$ cat src/rtl/fifo_rd_arb_pkg.sv
// Shared types, defaults and helpers for the FIFO read-side arbiter.
package fifo_rd_arb_pkg;

   localparam int unsigned NUM_REQ_DEF   = 4;
   localparam int unsigned BURST_MAX_DEF = 8;
   localparam int unsigned LEN_W_DEF     = 4;
   localparam int unsigned STALL_MAX_DEF = 16;
   localparam int unsigned DATA_LAT_DEF  = 2;

   typedef enum logic [1:0] {
      IDLE  = 2'd0,
      BURST = 2'd1,
      DONE  = 2'd2
   } state_e;

   // Requested length -> pops actually issued: 0 still pops once, long requests are capped.
   function automatic int unsigned clamp_len(input int unsigned len, input int unsigned burst_max);
      if (len == 0) return 1;
      if (len > burst_max) return burst_max;
      return len;
   endfunction

endpackage

$ cat src/rtl/d_ff_async.sv
// Generic register cell with asynchronous active-low reset.
//   clk   : clock
//   rst_n : async reset, active low, clears q_o
//   d_i   : next value
//   q_o   : registered value
module d_ff_async #(
   parameter int unsigned SIZE = 1
) (
   input  logic            clk,
   input  logic            rst_n,
   input  logic [SIZE-1:0] d_i,
   output logic [SIZE-1:0] q_o
);

   always_ff @(posedge clk or negedge rst_n) begin
      if (!rst_n) q_o <= '0;
      else        q_o <= d_i;
   end

endmodule

$ cat src/rtl/rr_arbiter.sv
// Combinational round-robin pick: first set request at or after the pointer, wrapping.
//   req_i   : request vector
//   ptr_i   : highest-priority index this round
//   gnt_o   : one-hot winner (zero when nothing requests)
//   idx_o   : winner index
//   valid_o : some request is set
module rr_arbiter #(
   parameter  int unsigned NUM_REQ = 4,
   localparam int unsigned ID_W    = $clog2(NUM_REQ)
) (
   input  logic [NUM_REQ-1:0] req_i,
   input  logic [ID_W-1:0]    ptr_i,
   output logic [NUM_REQ-1:0] gnt_o,
   output logic [ID_W-1:0]    idx_o,
   output logic               valid_o
);

   logic [ID_W:0] cand;

   // Scan from the pointer outwards; the first hit locks the result.
   always_comb begin
      gnt_o   = '0;
      idx_o   = '0;
      valid_o = 1'b0;
      cand    = '0;
      for (int i = 0; i < int'(NUM_REQ); i++) begin
         cand = {1'b0, ptr_i} + (ID_W+1)'(i);
         if (cand >= (ID_W+1)'(NUM_REQ)) cand = cand - (ID_W+1)'(NUM_REQ);
         if (!valid_o && req_i[cand[ID_W-1:0]]) begin
            valid_o                = 1'b1;
            idx_o                  = cand[ID_W-1:0];
            gnt_o[cand[ID_W-1:0]] = 1'b1;
         end
      end
   end

endmodule

$ cat src/rtl/fifo_rd_arbiter.sv
// Read-side controller for the async FIFO: round-robin grants a consumer, pops a
// burst of up to BURST_MAX words, tags returned beats with their owner and ends
// bursts that starve for STALL_MAX consecutive cycles.
//   r_clk, rrst_n : read clock, async active-low reset
//   req, req_len  : per-consumer request level and packed burst length
//   r_empty       : FIFO empty flag
//   r_en          : FIFO pop (combinational from r_empty)
//   gnt           : registered one-hot grant
//   rd_valid/rd_owner : read data valid and the consumer it belongs to
//   done, short   : end-of-burst pulse to the owner, short = ended by stall timeout
module fifo_rd_arbiter
   import fifo_rd_arb_pkg::*;
#(
   parameter  int unsigned NUM_REQ   = NUM_REQ_DEF,
   parameter  int unsigned BURST_MAX = BURST_MAX_DEF,
   parameter  int unsigned LEN_W     = LEN_W_DEF,
   parameter  int unsigned STALL_MAX = STALL_MAX_DEF,
   parameter  int unsigned DATA_LAT  = DATA_LAT_DEF,
   localparam int unsigned ID_W      = $clog2(NUM_REQ)
) (
   input  logic                     r_clk,
   input  logic                     rrst_n,
   input  logic [NUM_REQ-1:0]       req,
   input  logic [NUM_REQ*LEN_W-1:0] req_len,
   input  logic                     r_empty,
   output logic                     r_en,
   output logic [NUM_REQ-1:0]       gnt,
   output logic                     rd_valid,
   output logic [ID_W-1:0]          rd_owner,
   output logic [NUM_REQ-1:0]       done,
   output logic                     short
);

   localparam int unsigned CNT_W  = $clog2(BURST_MAX + 1);
   localparam int unsigned STL_W  = $clog2(STALL_MAX + 1);
   localparam int unsigned PIPE_W = ID_W + 1;

   state_e             state_q, state_d;
   logic [ID_W-1:0]    ptr_q, ptr_d;
   logic [ID_W-1:0]    owner_q, owner_d;
   logic [CNT_W-1:0]   remaining_q, remaining_d;
   logic [STL_W-1:0]   stall_q, stall_d;
   logic [NUM_REQ-1:0] gnt_q, gnt_d;
   logic [NUM_REQ-1:0] done_q, done_d;
   logic               short_q, short_d;

   logic [NUM_REQ-1:0] win_gnt;
   logic [ID_W-1:0]    win_idx;
   logic               win_valid;
   logic [LEN_W-1:0]   len_arr [NUM_REQ];
   logic [LEN_W-1:0]   win_len;
   logic               pop;

   rr_arbiter #(.NUM_REQ(NUM_REQ)) u_arb (
      .req_i   (req),
      .ptr_i   (ptr_q),
      .gnt_o   (win_gnt),
      .idx_o   (win_idx),
      .valid_o (win_valid)
   );

   // Unpack per-consumer lengths so the winner's field is a plain array lookup.
   for (genvar i = 0; i < int'(NUM_REQ); i++) begin : g_len
      assign len_arr[i] = req_len[i*LEN_W +: LEN_W];
   end
   assign win_len = len_arr[win_idx];

   // Pops only inside a burst with words left; remaining is never 0 in BURST but guard anyway.
   assign pop  = (state_q == BURST) && !r_empty && (remaining_q != '0);
   assign r_en = pop;

   // State and counter registers.
   always_ff @(posedge r_clk or negedge rrst_n) begin
      if (!rrst_n) begin
         state_q     <= IDLE;
         ptr_q       <= '0;
         owner_q     <= '0;
         remaining_q <= '0;
         stall_q     <= '0;
         gnt_q       <= '0;
         done_q      <= '0;
         short_q     <= 1'b0;
      end else begin
         state_q     <= state_d;
         ptr_q       <= ptr_d;
         owner_q     <= owner_d;
         remaining_q <= remaining_d;
         stall_q     <= stall_d;
         gnt_q       <= gnt_d;
         done_q      <= done_d;
         short_q     <= short_d;
      end
   end

   // Next-state and registered-output decode.
   always_comb begin
      state_d     = state_q;
      ptr_d       = ptr_q;
      owner_d     = owner_q;
      remaining_d = remaining_q;
      stall_d     = stall_q;
      gnt_d       = gnt_q;
      done_d      = '0;
      short_d     = 1'b0;

      unique case (state_q)
         IDLE: begin
            if (win_valid) begin
               state_d     = BURST;
               gnt_d       = win_gnt;
               owner_d     = win_idx;
               remaining_d = CNT_W'(clamp_len(32'(win_len), BURST_MAX));
               stall_d     = '0;
            end
         end

         BURST: begin
            if (pop) begin
               remaining_d = remaining_q - CNT_W'(1);
               stall_d     = '0;
            end else if (r_empty && (stall_q != STL_W'(STALL_MAX))) begin
               stall_d = stall_q + STL_W'(1);
            end

            // gnt_q is one-hot on the owner, so it doubles as the done vector.
            if (pop && (remaining_q == CNT_W'(1))) begin
               state_d = DONE;
               gnt_d   = '0;
               done_d  = gnt_q;
            end else if (stall_d == STL_W'(STALL_MAX)) begin
               state_d = DONE;
               gnt_d   = '0;
               done_d  = gnt_q;
               short_d = 1'b1;
            end
         end

         DONE: begin
            state_d = IDLE;
            ptr_d   = (owner_q == ID_W'(NUM_REQ - 1)) ? '0 : owner_q + ID_W'(1);
         end

         default: state_d = IDLE;
      endcase
   end

   assign gnt   = gnt_q;
   assign done  = done_q;
   assign short = short_q;

   // Beat tagging: (valid, owner) travels DATA_LAT stages alongside the FIFO read latency.
   logic [PIPE_W-1:0] pipe [DATA_LAT+1];
   assign pipe[0] = {pop, owner_q};

   for (genvar s = 0; s < int'(DATA_LAT); s++) begin : g_pipe
      d_ff_async #(.SIZE(PIPE_W)) u_stage (
         .clk   (r_clk),
         .rst_n (rrst_n),
         .d_i   (pipe[s]),
         .q_o   (pipe[s+1])
      );
   end

   assign rd_valid = pipe[DATA_LAT][ID_W];
   assign rd_owner = pipe[DATA_LAT][ID_W-1:0];

endmodule

$ cat config.mk
export PLATFORM = ihp-sg13g2
export DESIGN_NAME = fifo_rd_arbiter
export DESIGN_NICKNAME = d
export VERILOG_FILES = /design/src/rtl/fifo_rd_arb_pkg.sv /design/src/rtl/d_ff_async.sv /design/src/rtl/rr_arbiter.sv /design/src/rtl/fifo_rd_arbiter.sv
export SDC_FILE = /design/constraint.sdc
export NUM_CORES = 1
export LEC_CHECK = 0
export BUFFER_PORTS_ARGS = -buffer_cell sg13g2_buf_2
export CORE_UTILIZATION = 39
export CTS_CLUSTER_DIAMETER = 40
export DETAILED_ROUTE_END_ITERATION = 8
export PLACE_DENSITY = 0.67
export SLEW_MARGIN = 20
export SYNTH_ARGS = -nofsm -noshare
export SYNTH_HDL_FRONTEND = slang
export SYNTH_SLANG_ARGS = --single-unit
$ cat constraint.sdc
create_clock -name r_clk -period 3.05 [get_ports r_clk]
set_input_delay 0.305 -clock r_clk [delete_from_list [all_inputs] [get_ports r_clk]]
set_output_delay 0.305 -clock r_clk [all_outputs]
set_load 0.02 [all_outputs]
* Word-level counts from Yosys, hierarchy flattened *
Index checks and enable logic that the tools add are counted.
W data, S select, Z words.

operators by class
  equality and inequality tests = 9
  bitwise logic cells = 4
  add/subtract/negate cells = 10
  order comparisons = 14
  multiplexer cells = 69
  reduce and logical (&&, ||, !) cells = 24

operator list
  cell                   count
  $mux W4                17
  $mux W2                12
  $mux W1                23
  $mux W5                4
  $pmux W4 S2            2
  $ge A3 B3 Y1 const B   4
  $lt A2 B3 Y1 const B   4
  $or A4 B4 Y4           3
  $logic_and A1 B1 Y1    11
  $pmux W5 S2            1
  $bmux W1 S2            4
  $bmux W4 S2            1
  $demux W1 S2           4
  $ge A2 B1 Y1 const B   4
  $sub A2 B1 Y2 const B  4
  $add A2 B2 Y3 const B  2
  $reduce_and A2 Y1      3
  $reduce_and A3 Y1      2
  $add A5 B1 Y5 const B  1
  $eq A5 B5 Y1 const B   1
  $ne A5 B5 Y1 const B   1
  $eq A2 B2 Y1 const B   2
  $eq A4 B1 Y1 const B   1
  $gt A4 B4 Y1 const B   1
  other kinds (15)       18

storage, ports and cells
  flip-flop bits (word level) = 30
  output and inout bits = 13
  logic and storage cells = 140

* Logic depth before layout (Yosys ltp) *
Gate-level depths: netlist of run 1.

  depth in word-level cells = 29
  mapped depth = 8
  gate-level depth less buffers = 7

* Modules after synthesis *
From an unflattened synthesis of run 1, not the netlist that was laid out.

second synthesis, totals
  cell total of the unflattened synthesis = 184
  area total of the unflattened synthesis = 3064.4 um^2

by module, submodules not included
  module           cells each  instances  area an instance (um^2)
  fifo_rd_arbiter  146         1          2458.4
  rr_arbiter       32          1          312.1
  d_ff_async       3           2          147.0

* Worst setup path after synthesis of run 1 *
Ideal clock, no wire load.

  kind = input port to flip-flop
  start point = input port req[0]
  end point = register remaining_q[0]
  setup slack = 1729 ps
  arrival time = 1182 ps
  path buffers = 0
  data required time = 2912 ps
  stages = 6
  path through = nand2_1 -> a21oi_1 -> nor3_2 -> mux4_1 -> or2_1 -> a221oi_1

on the way
  longest elaborated chain between the ends = 25
  elaborated cells on any way between the ends = 43

ends and longest elaborated chain
  what                           line                    RTL
  start: declaration             fifo_rd_arbiter.sv:23   input logic [NUM_REQ-1:0] req,
  $bmux W1 S2                    rr_arbiter.sv:29        if (!valid_o && req_i[cand[ID_W-1:0]]) begin
  $mux W1 (not written as such)  rr_arbiter.sv:29
  $mux W1                        rr_arbiter.sv:29
  $logic_not A1 Y1               rr_arbiter.sv:29
  $logic_and A1 B1 Y1            rr_arbiter.sv:29
  $mux W1                        rr_arbiter.sv:29
  $logic_not A1 Y1               rr_arbiter.sv:29
  $logic_and A1 B1 Y1            rr_arbiter.sv:29
  [8 not listed]                 n/a
  $gt A4 B4 Y1                   fifo_rd_arb_pkg.sv:19   if (len > burst_max) return burst_max;
  $mux W1 (2 in a row)           fifo_rd_arb_pkg.sv:19
  $mux W1                        fifo_rd_arbiter.sv:108  if (win_valid) begin
  $mux W1                        fifo_rd_arbiter.sv:106  unique case (state_q)
  $mux W4                        fifo_rd_arb_pkg.sv:20   return len;
  $mux W4                        fifo_rd_arb_pkg.sv:19
  $mux W4                        fifo_rd_arbiter.sv:108
  $pmux W4 S2                    fifo_rd_arbiter.sv:106
  end signal: assignment         fifo_rd_arbiter.sv:87   remaining_q <= remaining_d;
  end: declaration               fifo_rd_arbiter.sv:41   logic [CNT_W-1:0] remaining_q, remaining_d;

Parallel ways exist; a longest one is shown, timed or not. The select of a mux whose other input is x is not followed.
A chain may end at the register's enable or synchronous reset.

* Final worst setup path of run 1 *
  start point = register ptr_q[1]
  end point = register remaining_q[0]

on the way
  longest elaborated chain between the ends = 27
  elaborated cells on any way between the ends = 58

ends and longest elaborated chain
  what                                                    line                   RTL
  start: declaration                                      fifo_rd_arbiter.sv:39  logic [ID_W-1:0] ptr_q, ptr_d;
  start signal: assignment                                fifo_rd_arbiter.sv:85  ptr_q <= ptr_d;
  branches (longest 27 deep; another with $add A2 B1 Y3)  n/a

Several ways; the timed one is not identified. The select of a mux whose other input is x is not followed.

==> results of run 1 <==
worst reg2reg max path, stage delays in order, from the launching register on:
cell and delay [ps]:
dfrbpq_1 260, nand2_2 110, and3_1 120, nor3_2 230, mux4_1 310, or2_1 110
a221oi_1 130
worst paths after layout:
check | from | end | slack [ps] | cells after the start
setup reg to reg | ptr_q[1]$_DFFE_PN0P_ | remaining_q[0]$_DFFE_PN0P_ | 1640 | 6
hold reg to reg | g_pipe[0].u_stage.q_o[0]$_DFF_PN0_ | g_pipe[1].u_stage.q_o[0]$_DFF_PN0_ | 190 | 0
max in group asynchronous | rrst_n | remaining_q[2]$_DFFE_PN0P_ | 2260 | 3
setup / recovery | ptr_q[1]$_DFFE_PN0P_ | remaining_q[0]$_DFFE_PN0P_ | 1640 | 6
min in group asynchronous | rrst_n | ptr_q[1]$_DFFE_PN0P_ | 260 | 1
hold / removal | g_pipe[0].u_stage.q_o[0]$_DFF_PN0_ | g_pipe[1].u_stage.q_o[0]$_DFF_PN0_ | 190 | 0
logic make-up after synthesis:
family          after synthesis  synth area share, %
xor+xnor                      4                 2.02
flops                        30                 51.2
simple gates                 76                 25.2
mux                           4                 4.61
compound gates               43                 15.0
buf+inv                       9                 2.02
metal layers:
metal,vias up,GRT usage (%)
Metal5,-,0
Metal4,0,0
Metal3,10,8.27
Metal2,575,12.0
Metal1,716,-
placed cells by master, fill, tap and decap left out, drive strengths merged:
master and n:
or3 4, nand3 5, a22oi 3, nor2 18, and4 1, or2 2
nand3b 3, nand4 4, and3 1, inv 9, xor2 3, a21o 5
nor2b 2, nor4 3, nand2b 8, xnor2 1, buf 50, or4 1
and2 6, mux2 1, nor3 2, nand2 16, a221oi 2, mux4 3
o21ai 24, a21oi 9, dfrbpq 30
sequential cells by signal, indices dropped and copies added (netlist names):
name / cells
done: 4
g_pipe.u_stage.q_o: 6
gnt: 4
owner_q: 2
ptr_q: 2
remaining_q: 4
short: 1
stall_q: 5
state_q: 2
report_power, final:
group	switching, uW	internal, uW
clock network	87.0	109
registers	59.0	690
logic	182	151
stage by stage:
stage	power (uW)	util (%)	instance area (um^2)
5_1_grt	1350	47.2	3350
3_3_place_gp	1090	45.2	3210
3_5_place_dp	1090	45.2	3210
6_report	1280	47.2	3350
4_1_cts	1290	47.2	3350
2_1_floorplan	988	-	2870
cell type report:
| class | instances | area (um^2) | area share (%) |
|---|---|---|---|
| repair buffers | 41 | 361 | 10.8 |
| clock inverters | 2 | 10.9 | 0.324 |
| clock buffers | 9 | 131 | 3.89 |
| inverters | 7 | 39.9 | 1.19 |
| flip-flops and latches | 30 | 1470 | 43.8 |
| multi-input cells | 127 | 1340 | 40.0 |
==> impl_metrics.tcl, run 1 <==
set metrics [dict create \
    grt_pass1_wl_um 7880 \
    vias 1301 \
    finalHoldViolations 0 \
    arrival_ps 1480 \
    crit_family "simple AND/OR/NAND/NOR gates" \
    cp_max_fo 8 \
    track_usage_pct 4.96 \
    dp_cells 205 \
    max_freq_mhz 707 \
    drt_iter0_markers 45 \
    numCtsBuffers 9 \
    synth_ff_type "dfrbpq_1" \
    critPathRequiredTime_ps 3120 \
    worst_slack_ps 1640 \
    io_buffers 35 \
    critPathCaptureType "flop" \
    path_class "flop to flop" \
    detailed_place_hpwl_um 3860 \
    ant_nets 0 \
    powerDensity_nw_per_um2 381 \
    wl_metal3_um 2360 \
    drv_fanout 0 \
    wl_per_cell_um 23.0 \
    synth.avg_cell_area_um2 17.3 \
    synthesis.nets 189 \
    finalSetupViolCount 0 \
    grt_antenna_before_repair 0 \
    die_y_um 121 \
    tightest_slew_ps 400 \
    drc 0 \
    setup_tns_ps 0 \
    top_layer_used "Metal4" \
    io_pins 36 \
    cp.buffers_inverters 0 \
    nNetsFinal 239 \
    layout.cells.non_filler 216 \
    core_um2 7110 \
    root_buffer "buf_4" \
    grt_pass1_vias 1305 \
    leakage_uw 0.247 \
    finalWirelength_um 4960 \
    antennaDiodeCount 0 \
    synth_area_um2 2870 \
    yosys.area.top_type_share_pct 51.2 \
    clk_latency_ps 210 \
    start_util_pct 40.4 \
    cts_setup_buffers 0 \
    seq_area_frac_synth_pct 51.2 \
    rows 22 \
    die_x_um 121 \
    start_kind "flop" \
    dieArea_um2 14600 \
    gp_congestion 0.575 \
    synth_cell_types 33 \
    path_cells "nand2_2, and3_1, nor3_2, mux4_1, or2_1, a221oi_1" \
    syn_to_final_growth_pct 16.9 \
    hold_buffers 0 \
    synth_top_area_cell "dfrbpq_1" \
    drive_gt1_share_pct 25.5 \
    ir_drop_uv 1880 \
    clock_path_buffers 2 \
    whs_ps 195 \
    dr.pass1.iters 4 \
    via_per_inst 6.02 \
    synth-seq-cells 30 \
    synth_area_leaders "dfrbpq_1, o21ai_1, mux4_1" \
    postSynthCellCount 166 \
    routedLengthmetal2_um 2570 \
    cts.clk_slew.worst_paths_ps 40 \
    fillerInstances 444 \
    synth_warnings 1 \
    h-tree-depth 3 \
    crit_slowest_cell "mux4_1" \
    synth_commonest_cells "dfrbpq_1, o21ai_1, nand2_1, nor2_1" \
    max_slew_margin_pct 84.0 \
    maxCapViolCount 0 \
    hp-class "flop to flop" \
    drv_slew 0 \
    n_tap_cell 0 \
    grt_overflow 0 \
    preCtsSetupSlack_ps 1520 \
    synth.most_common_cell "dfrbpq_1" \
    grt_start_max_net_pins 9 \
    routed-wl-metal4_um 34 \
    rsz0062_at_grt "no" \
    status "complete, no violations" \
    ctsResizeCount 0 \
    clock_skew_ps 4.05 \
    cts.sinks 30 \
    fin_crit_sh_pct 46.4 \
    period_needed_ps 1410 \
    critPathMaxStageDelay_ps 310 \
    tritoncts "built" \
]
(Power assumes the default switching activity.)
==> run 2, diff against run 1 <==
PLACE_DENSITY = 0.69   (was 0.67)
clock period = 1.25 ns   (was 3.05 ns; I/O delays follow)
==> run 2 against run 1 <==
- wire length is 12% higher
- die area unchanged
- register-to-register slack worse by 1600 ps
==> impl_metrics.tcl, run 2 (synthesized netlist as in run 1, its figures left out) <==
set metrics [dict create \
    root_buffer "buf_4" \
    rows 22 \
    hp-class "primary input to flop" \
    numCtsBuffers 9 \
    p_clk_share_pct 16.6 \
    detailed_place_hpwl_um 4210 \
    wl_per_cell_um 22.3 \
    leakage_uw 0.232 \
    arrival_ps 1320 \
    internal_power_uw 2480 \
    track_usage_pct 5.66 \
    total_power_uw 3360 \
    status "complete, no violations" \
    ff2ff_setup_slack_ps 20 \
    drt_iter0_markers 81 \
    grt_overflow 0 \
    drive_gt1_share_pct 28.8 \
    regMostFlops "g_pipe.u_stage.q_o" \
    critPathRequiredTime_ps 1340 \
    antennaDiodeCount 0 \
    largestRegisters "g_pipe.u_stage.q_o x6, stall_q x5" \
    dpl_cell_area_um2 3400 \
    fin_util_pct 51.8 \
    grt_pass1_vias 1484 \
    fin_crit_sh_pct 98.3 \
    start_kind "flop" \
    comb_power_share_pct 29.7 \
    tightest_slew_ps 277 \
    p_seq_share_pct 53.8 \
    cp_max_fo 6 \
    setup_tns_ps 0 \
    clk_latency_ps 220 \
    drv_slew 0 \
    core_um2 7110 \
    clock_path_buffers 2 \
    period_needed_ps 1230 \
    io_pins 36 \
    drc 0 \
    finalWirelength_um 5580 \
    grt_pass1_wl_um 8810 \
    swShare_pct 26.3 \
    hold_buffers 0 \
    rsz0062_at_grt "yes" \
    h-tree-depth 3 \
    max_slew_margin_pct 89.0 \
    gp_congestion 0.571 \
    largest_reg_flops 6 \
    dr.pass1.iters 5 \
    final_cell_mix "buf_2, buf_1, dfrbpq_1, o21ai_1" \
    critPathCaptureType "flop" \
    crit_start "ptr_q[1]$_DFFE_PN0P_" \
    path_class "flop to flop" \
    start_util_pct 40.4 \
    powerDensity_nw_per_um2 913 \
    maxCapViolCount 0 \
    hp-start "req[3]" \
    grt_start_max_net_pins 9 \
    via_per_inst 5.76 \
    cts.sinks 30 \
    io_buffers 35 \
    ir_drop_uv 8440 \
    cts.clk_slew.worst_paths_ps 40 \
    final_common_cell "buf_2" \
    dieArea_um2 14600 \
    syn_to_final_growth_pct 28.3 \
    r2r_start "ptr_q[1]$_DFFE_PN0P_" \
    power.switching_uw 884 \
    grt_antenna_before_repair 0 \
    finalHoldViolations 0 \
    die_x_um 121 \
    vias 1441 \
    ant_nets 0 \
    drv_fanout 0 \
    die_y_um 121 \
    final_cell_area_um2 3680 \
    max_freq_mhz 814 \
    clock_skew_ps 8.30 \
    nNetsFinal 268 \
    finalSetupViolCount 0 \
    tritoncts "built" \
    n_tap_cell 0 \
]
-- run 2: worst paths after layout --
check	endpoint	cells past startpoint
max in group asynchronous	stall_q[2]$_DFFE_PN0P_	2
hold reg to reg	g_pipe[1].u_stage.q_o[0]$_DFF_PN0_	0
setup reg to reg	remaining_q[0]$_DFFE_PN0P_	7
hold / removal	gnt[3]$_DFFE_PN0P_	3
min in group asynchronous	ptr_q[0]$_DFFE_PN0P_	1
setup / recovery	remaining_q[0]$_DFFE_PN0P_	7
-- run 2: cell type report --
class	count	area, um^2
timing repair buffer	70	621
inverter	7	39.9
clock buffer	14	167
clock inverter	2	10.9
multi-input combinational	127	1370
fill	426	3420
sequential	30	1480
-- run 2: per-layer routing --
metal	GRT usage, %	routed length [um]
Metal2	14.1	2930
Metal3	9.12	2570
Metal4	0	80
Metal5	0	0
-- run 2: repair_timing --
item | 4_1_cts | 5_1_grt
setup buffers | 2 | 4
setup endpoints to repair | 3 | 13
pin swaps | 3 | 9
gates resized for setup | 2 | 10
-- run 2: through the flow --
stage / hold WS (ps) / std cells / setup slack [ps]
3_5_place_dp: 185 / 228 / -34.4
5_1_grt: 116 / 250 / -77.3
4_1_cts: 116 / 246 / 4.21
2_1_floorplan: 184 / 166 / 2.64
3_3_place_gp: 184 / 228 / 17.3
6_report: 128 / 250 / 20.9
-- run 2: worst max-delay path: stages, from the launching register on --
cell,delay (ps)
dfrbpq_2,210
nand2b_1,100
and3_1,100
nor3_2,120
buf_8,110
mux4_1,230
or2_1,110
a221oi_1,110
-- run 2: power groups by stage --
| stage | combinational (uW) | sequential [uW] | clock (uW) |
|---|---|---|---|
| 6_report | 997 | 1810 | 557 |
| 4_1_cts | 950 | 1810 | 576 |
| 3_3_place_gp | 907 | 1820 | 0 |
| 3_5_place_dp | 916 | 1820 | 0 |
| 2_1_floorplan | 557 | 1860 | 0 |
| 5_1_grt | 1100 | 1840 | 625 |
==> run 3, diff against run 2 <==
ABC_AREA = 1   (was default)
CORE_ASPECT_RATIO = 2   (was default)
PLACE_DENSITY = 0.68   (was 0.69)
==> run 3 against run 2 <==
- clock skew decreased by 3.3 ps
- highest routed layer unchanged
- sequential power increased by 3%
- the run now ends with setup timing unresolved
- wire length grew 30%
- largest cell class is now multi-input gates
==> impl_metrics.tcl, run 3 <==
set metrics [dict create \
    grt_pass1_wl_um 11600 \
    max_slew_margin_pct 90.6 \
    grt_pass1_vias 1924 \
    final_cell_mix "buf_1, buf_2, nand2_1, nand2_2, nand3_1" \
    largest_reg_flops 6 \
    ff2ff_setup_slack_ps -250 \
    maxCapViolCount 0 \
    rr_endpoint "remaining_q[0]$_DFFE_PN0P_" \
    critPathRequiredTime_ps 1340 \
    leakage_uw 0.247 \
    io_pins 36 \
    ir_drop_uv 19300 \
    synth_cell_types 25 \
    die_y_um 166 \
    synth_warnings 1 \
    vias 2004 \
    fin_util_pct 56.2 \
    grt_overflow 0 \
    dr.pass1.iters 4 \
    rows 34 \
    synth_top_area_cell "dfrbpq_1" \
    antennaDiodeCount 0 \
    worst_r2r_path_depth 16 \
    largestRegisters "g_pipe.u_stage.q_o x6, stall_q x5" \
    clock_path_buffers 2 \
    n_tap_cell 0 \
    syn_to_final_growth_pct 39.7 \
    fin_crit_sh_pct 120 \
    final_cell_area_um2 4680 \
    dpl_cell_area_um2 4160 \
    synth_area_leaders "dfrbpq_1, nand2_1, nand3_1" \
    synth_commonest_cells "nand2_1, dfrbpq_1, nand3_1, inv_1, nor2_1" \
    arrival_ps 1600 \
    synth-seq-cells 30 \
    crit_start "ptr_q[0]$_DFFE_PN0P_" \
    routed-wl-metal4_um 515 \
    synth.most_common_cell "nand2_1" \
    finalHoldViolations 0 \
    drc 0 \
    synthesis.nets 263 \
    drv_fanout 0 \
    core_um2 8330 \
    drv_slew 0 \
    clk_latency_ps 220 \
    start_util_pct 40.2 \
    ant_nets 0 \
    synth_area_um2 3350 \
    track_usage_pct 6.38 \
    powerDensity_nw_per_um2 1100 \
    whs_ps 144 \
    start_kind "flop" \
    io_buffers 35 \
    numCtsBuffers 9 \
    yosys.area.top_type_share_pct 43.9 \
    violations "setup timing" \
    total_power_uw 5140 \
    regMostFlops "g_pipe.u_stage.q_o" \
    finalWirelength_um 7260 \
    grt_start_max_net_pins 9 \
    hold_buffers 0 \
    r2r_start "ptr_q[0]$_DFFE_PN0P_" \
    detailed_place_hpwl_um 5670 \
    tritoncts "built" \
    path_class "flop to flop" \
    synth_ff_type "dfrbpq_1" \
    h-tree-depth 3 \
    postSynthCellCount 240 \
    max_freq_mhz 665 \
    root_buffer "buf_4" \
    gp_congestion 0.486 \
    drive_gt1_share_pct 31.3 \
    clock_skew_ps 4.99 \
    wl_metal3_um 2000 \
    finalSetupViolCount 17 \
    final_common_cell "buf_1" \
    cts.sinks 30 \
    synth.avg_cell_area_um2 13.9 \
    tightest_slew_ps 236 \
    setup_tns_ps -2080 \
    dieArea_um2 16700 \
    wl_per_cell_um 18.6 \
    cp_max_fo 7 \
    grt_antenna_before_repair 0 \
    seq_area_frac_synth_pct 43.9 \
    die_x_um 101 \
    endpoint "remaining_q[0]$_DFFE_PN0P_" \
    drt_iter0_markers 134 \
    period_needed_ps 1500 \
    routedLengthmetal2_um 4750 \
    cts.clk_slew.worst_paths_ps 40 \
    nNetsFinal 408 \
    critPathCaptureType "flop" \
    via_per_inst 5.14 \
    hp-class "primary input to asynchronous set/reset pin" \
    rsz0062_at_grt "yes" \
    status "finished, violations left" \
    worst_slack_ps -253 \
]
run 3: cell count changes in the layout (fill, tap and decap cells not counted), sizes merged, moves of 4 or more:
cell   previous run  this run
nor2b             2         6
and2              6         0
or3               4         0
o21ai            24        15
nor2             18        29
nand2            16        58
nand3             5        29
buf              84       153
a21oi             9        16
inv               9        30
run 3: routing by layer:
layer / global-route usage [%] / vias up / share of wire [%]
Metal5: 0 / - / 0
Metal2: 20.2 / 828 / 65
Metal4: 0.495 / 0 / 7.1
Metal3: 6.08 / 78 / 28
Metal1: - / 1098 / -
run 3: cell families (layout without fill, tap and decap cells):
kind of cell    count (synthesis)  after routing  synth area share (%)
simple gates                  138            138                  35.0
compound gates                 34             34                  10.0
buf+inv                        33            183                  8.94
flops                          30             30                  43.9
xor+xnor                        5              5                  2.17
run 3: layout make-up:
| cell class | instances | area, um^2 |
|---|---|---|
| fillers | 509 | 3650 |
| multi-input cells | 177 | 1710 |
| flip-flops and latches | 30 | 1480 |
| repair buffers | 139 | 1140 |
| inverters | 28 | 178 |
| clock buffers | 14 | 167 |
| clock inverters | 2 | 10.9 |
run 3: what timing repair did:
item,in CTS,in global routing
setup endpoints to repair,18,21
gates resized for setup,18,22
gates cloned,0,0
setup buffers,32,12
pin swaps,8,20
run 3: power breakdown:
part,switching [uW],internal [uW]
clock,229,312
combinational,1510,1230
sequential,107,1750
run 3: how the worst min path moves through the flow:
| stage | start | to | slack (ps) | depth (start not counted) |
|---|---|---|---|---|
| detailed placement | g_pipe[0].u_stage.q_o[0]$_DFF_PN0_ | g_pipe[1].u_stage.q_o[0]$_DFF_PN0_ | 190 | 0 |
| floorplan | g_pipe[0].u_stage.q_o[0]$_DFF_PN0_ | g_pipe[1].u_stage.q_o[0]$_DFF_PN0_ | 180 | 0 |
| global route | rrst_n | done[1]$_DFF_PN0_ | 130 | 1 |
| global placement | g_pipe[0].u_stage.q_o[0]$_DFF_PN0_ | g_pipe[1].u_stage.q_o[0]$_DFF_PN0_ | 180 | 0 |
| finish | rrst_n | done[1]$_DFF_PN0_ | 140 | 1 |
| CTS | rrst_n | done[1]$_DFF_PN0_ | 140 | 1 |
run 3: stage by stage:
step	std cells	worst slack, ps
detailed placement	346	-261
finish	390	-253
CTS	387	-210
floorplan	240	-146
global placement	346	-203
global route	390	-383
run 3: critical path, cell delays in order (launching register included):
cell      delay (ps)
dfrbpq_2         190
buf_2             80
xnor2_1          140
nand2_2           70
inv_2             40
nor2_2            90
nand2_2          100
nand2_2           60
nand2_2          100
buf_2            110
nand2_1           40
nand3_1           80
nand2_1           60
nand2_1           60
nand2_1           40
nand2_1           60
a21oi_2           60
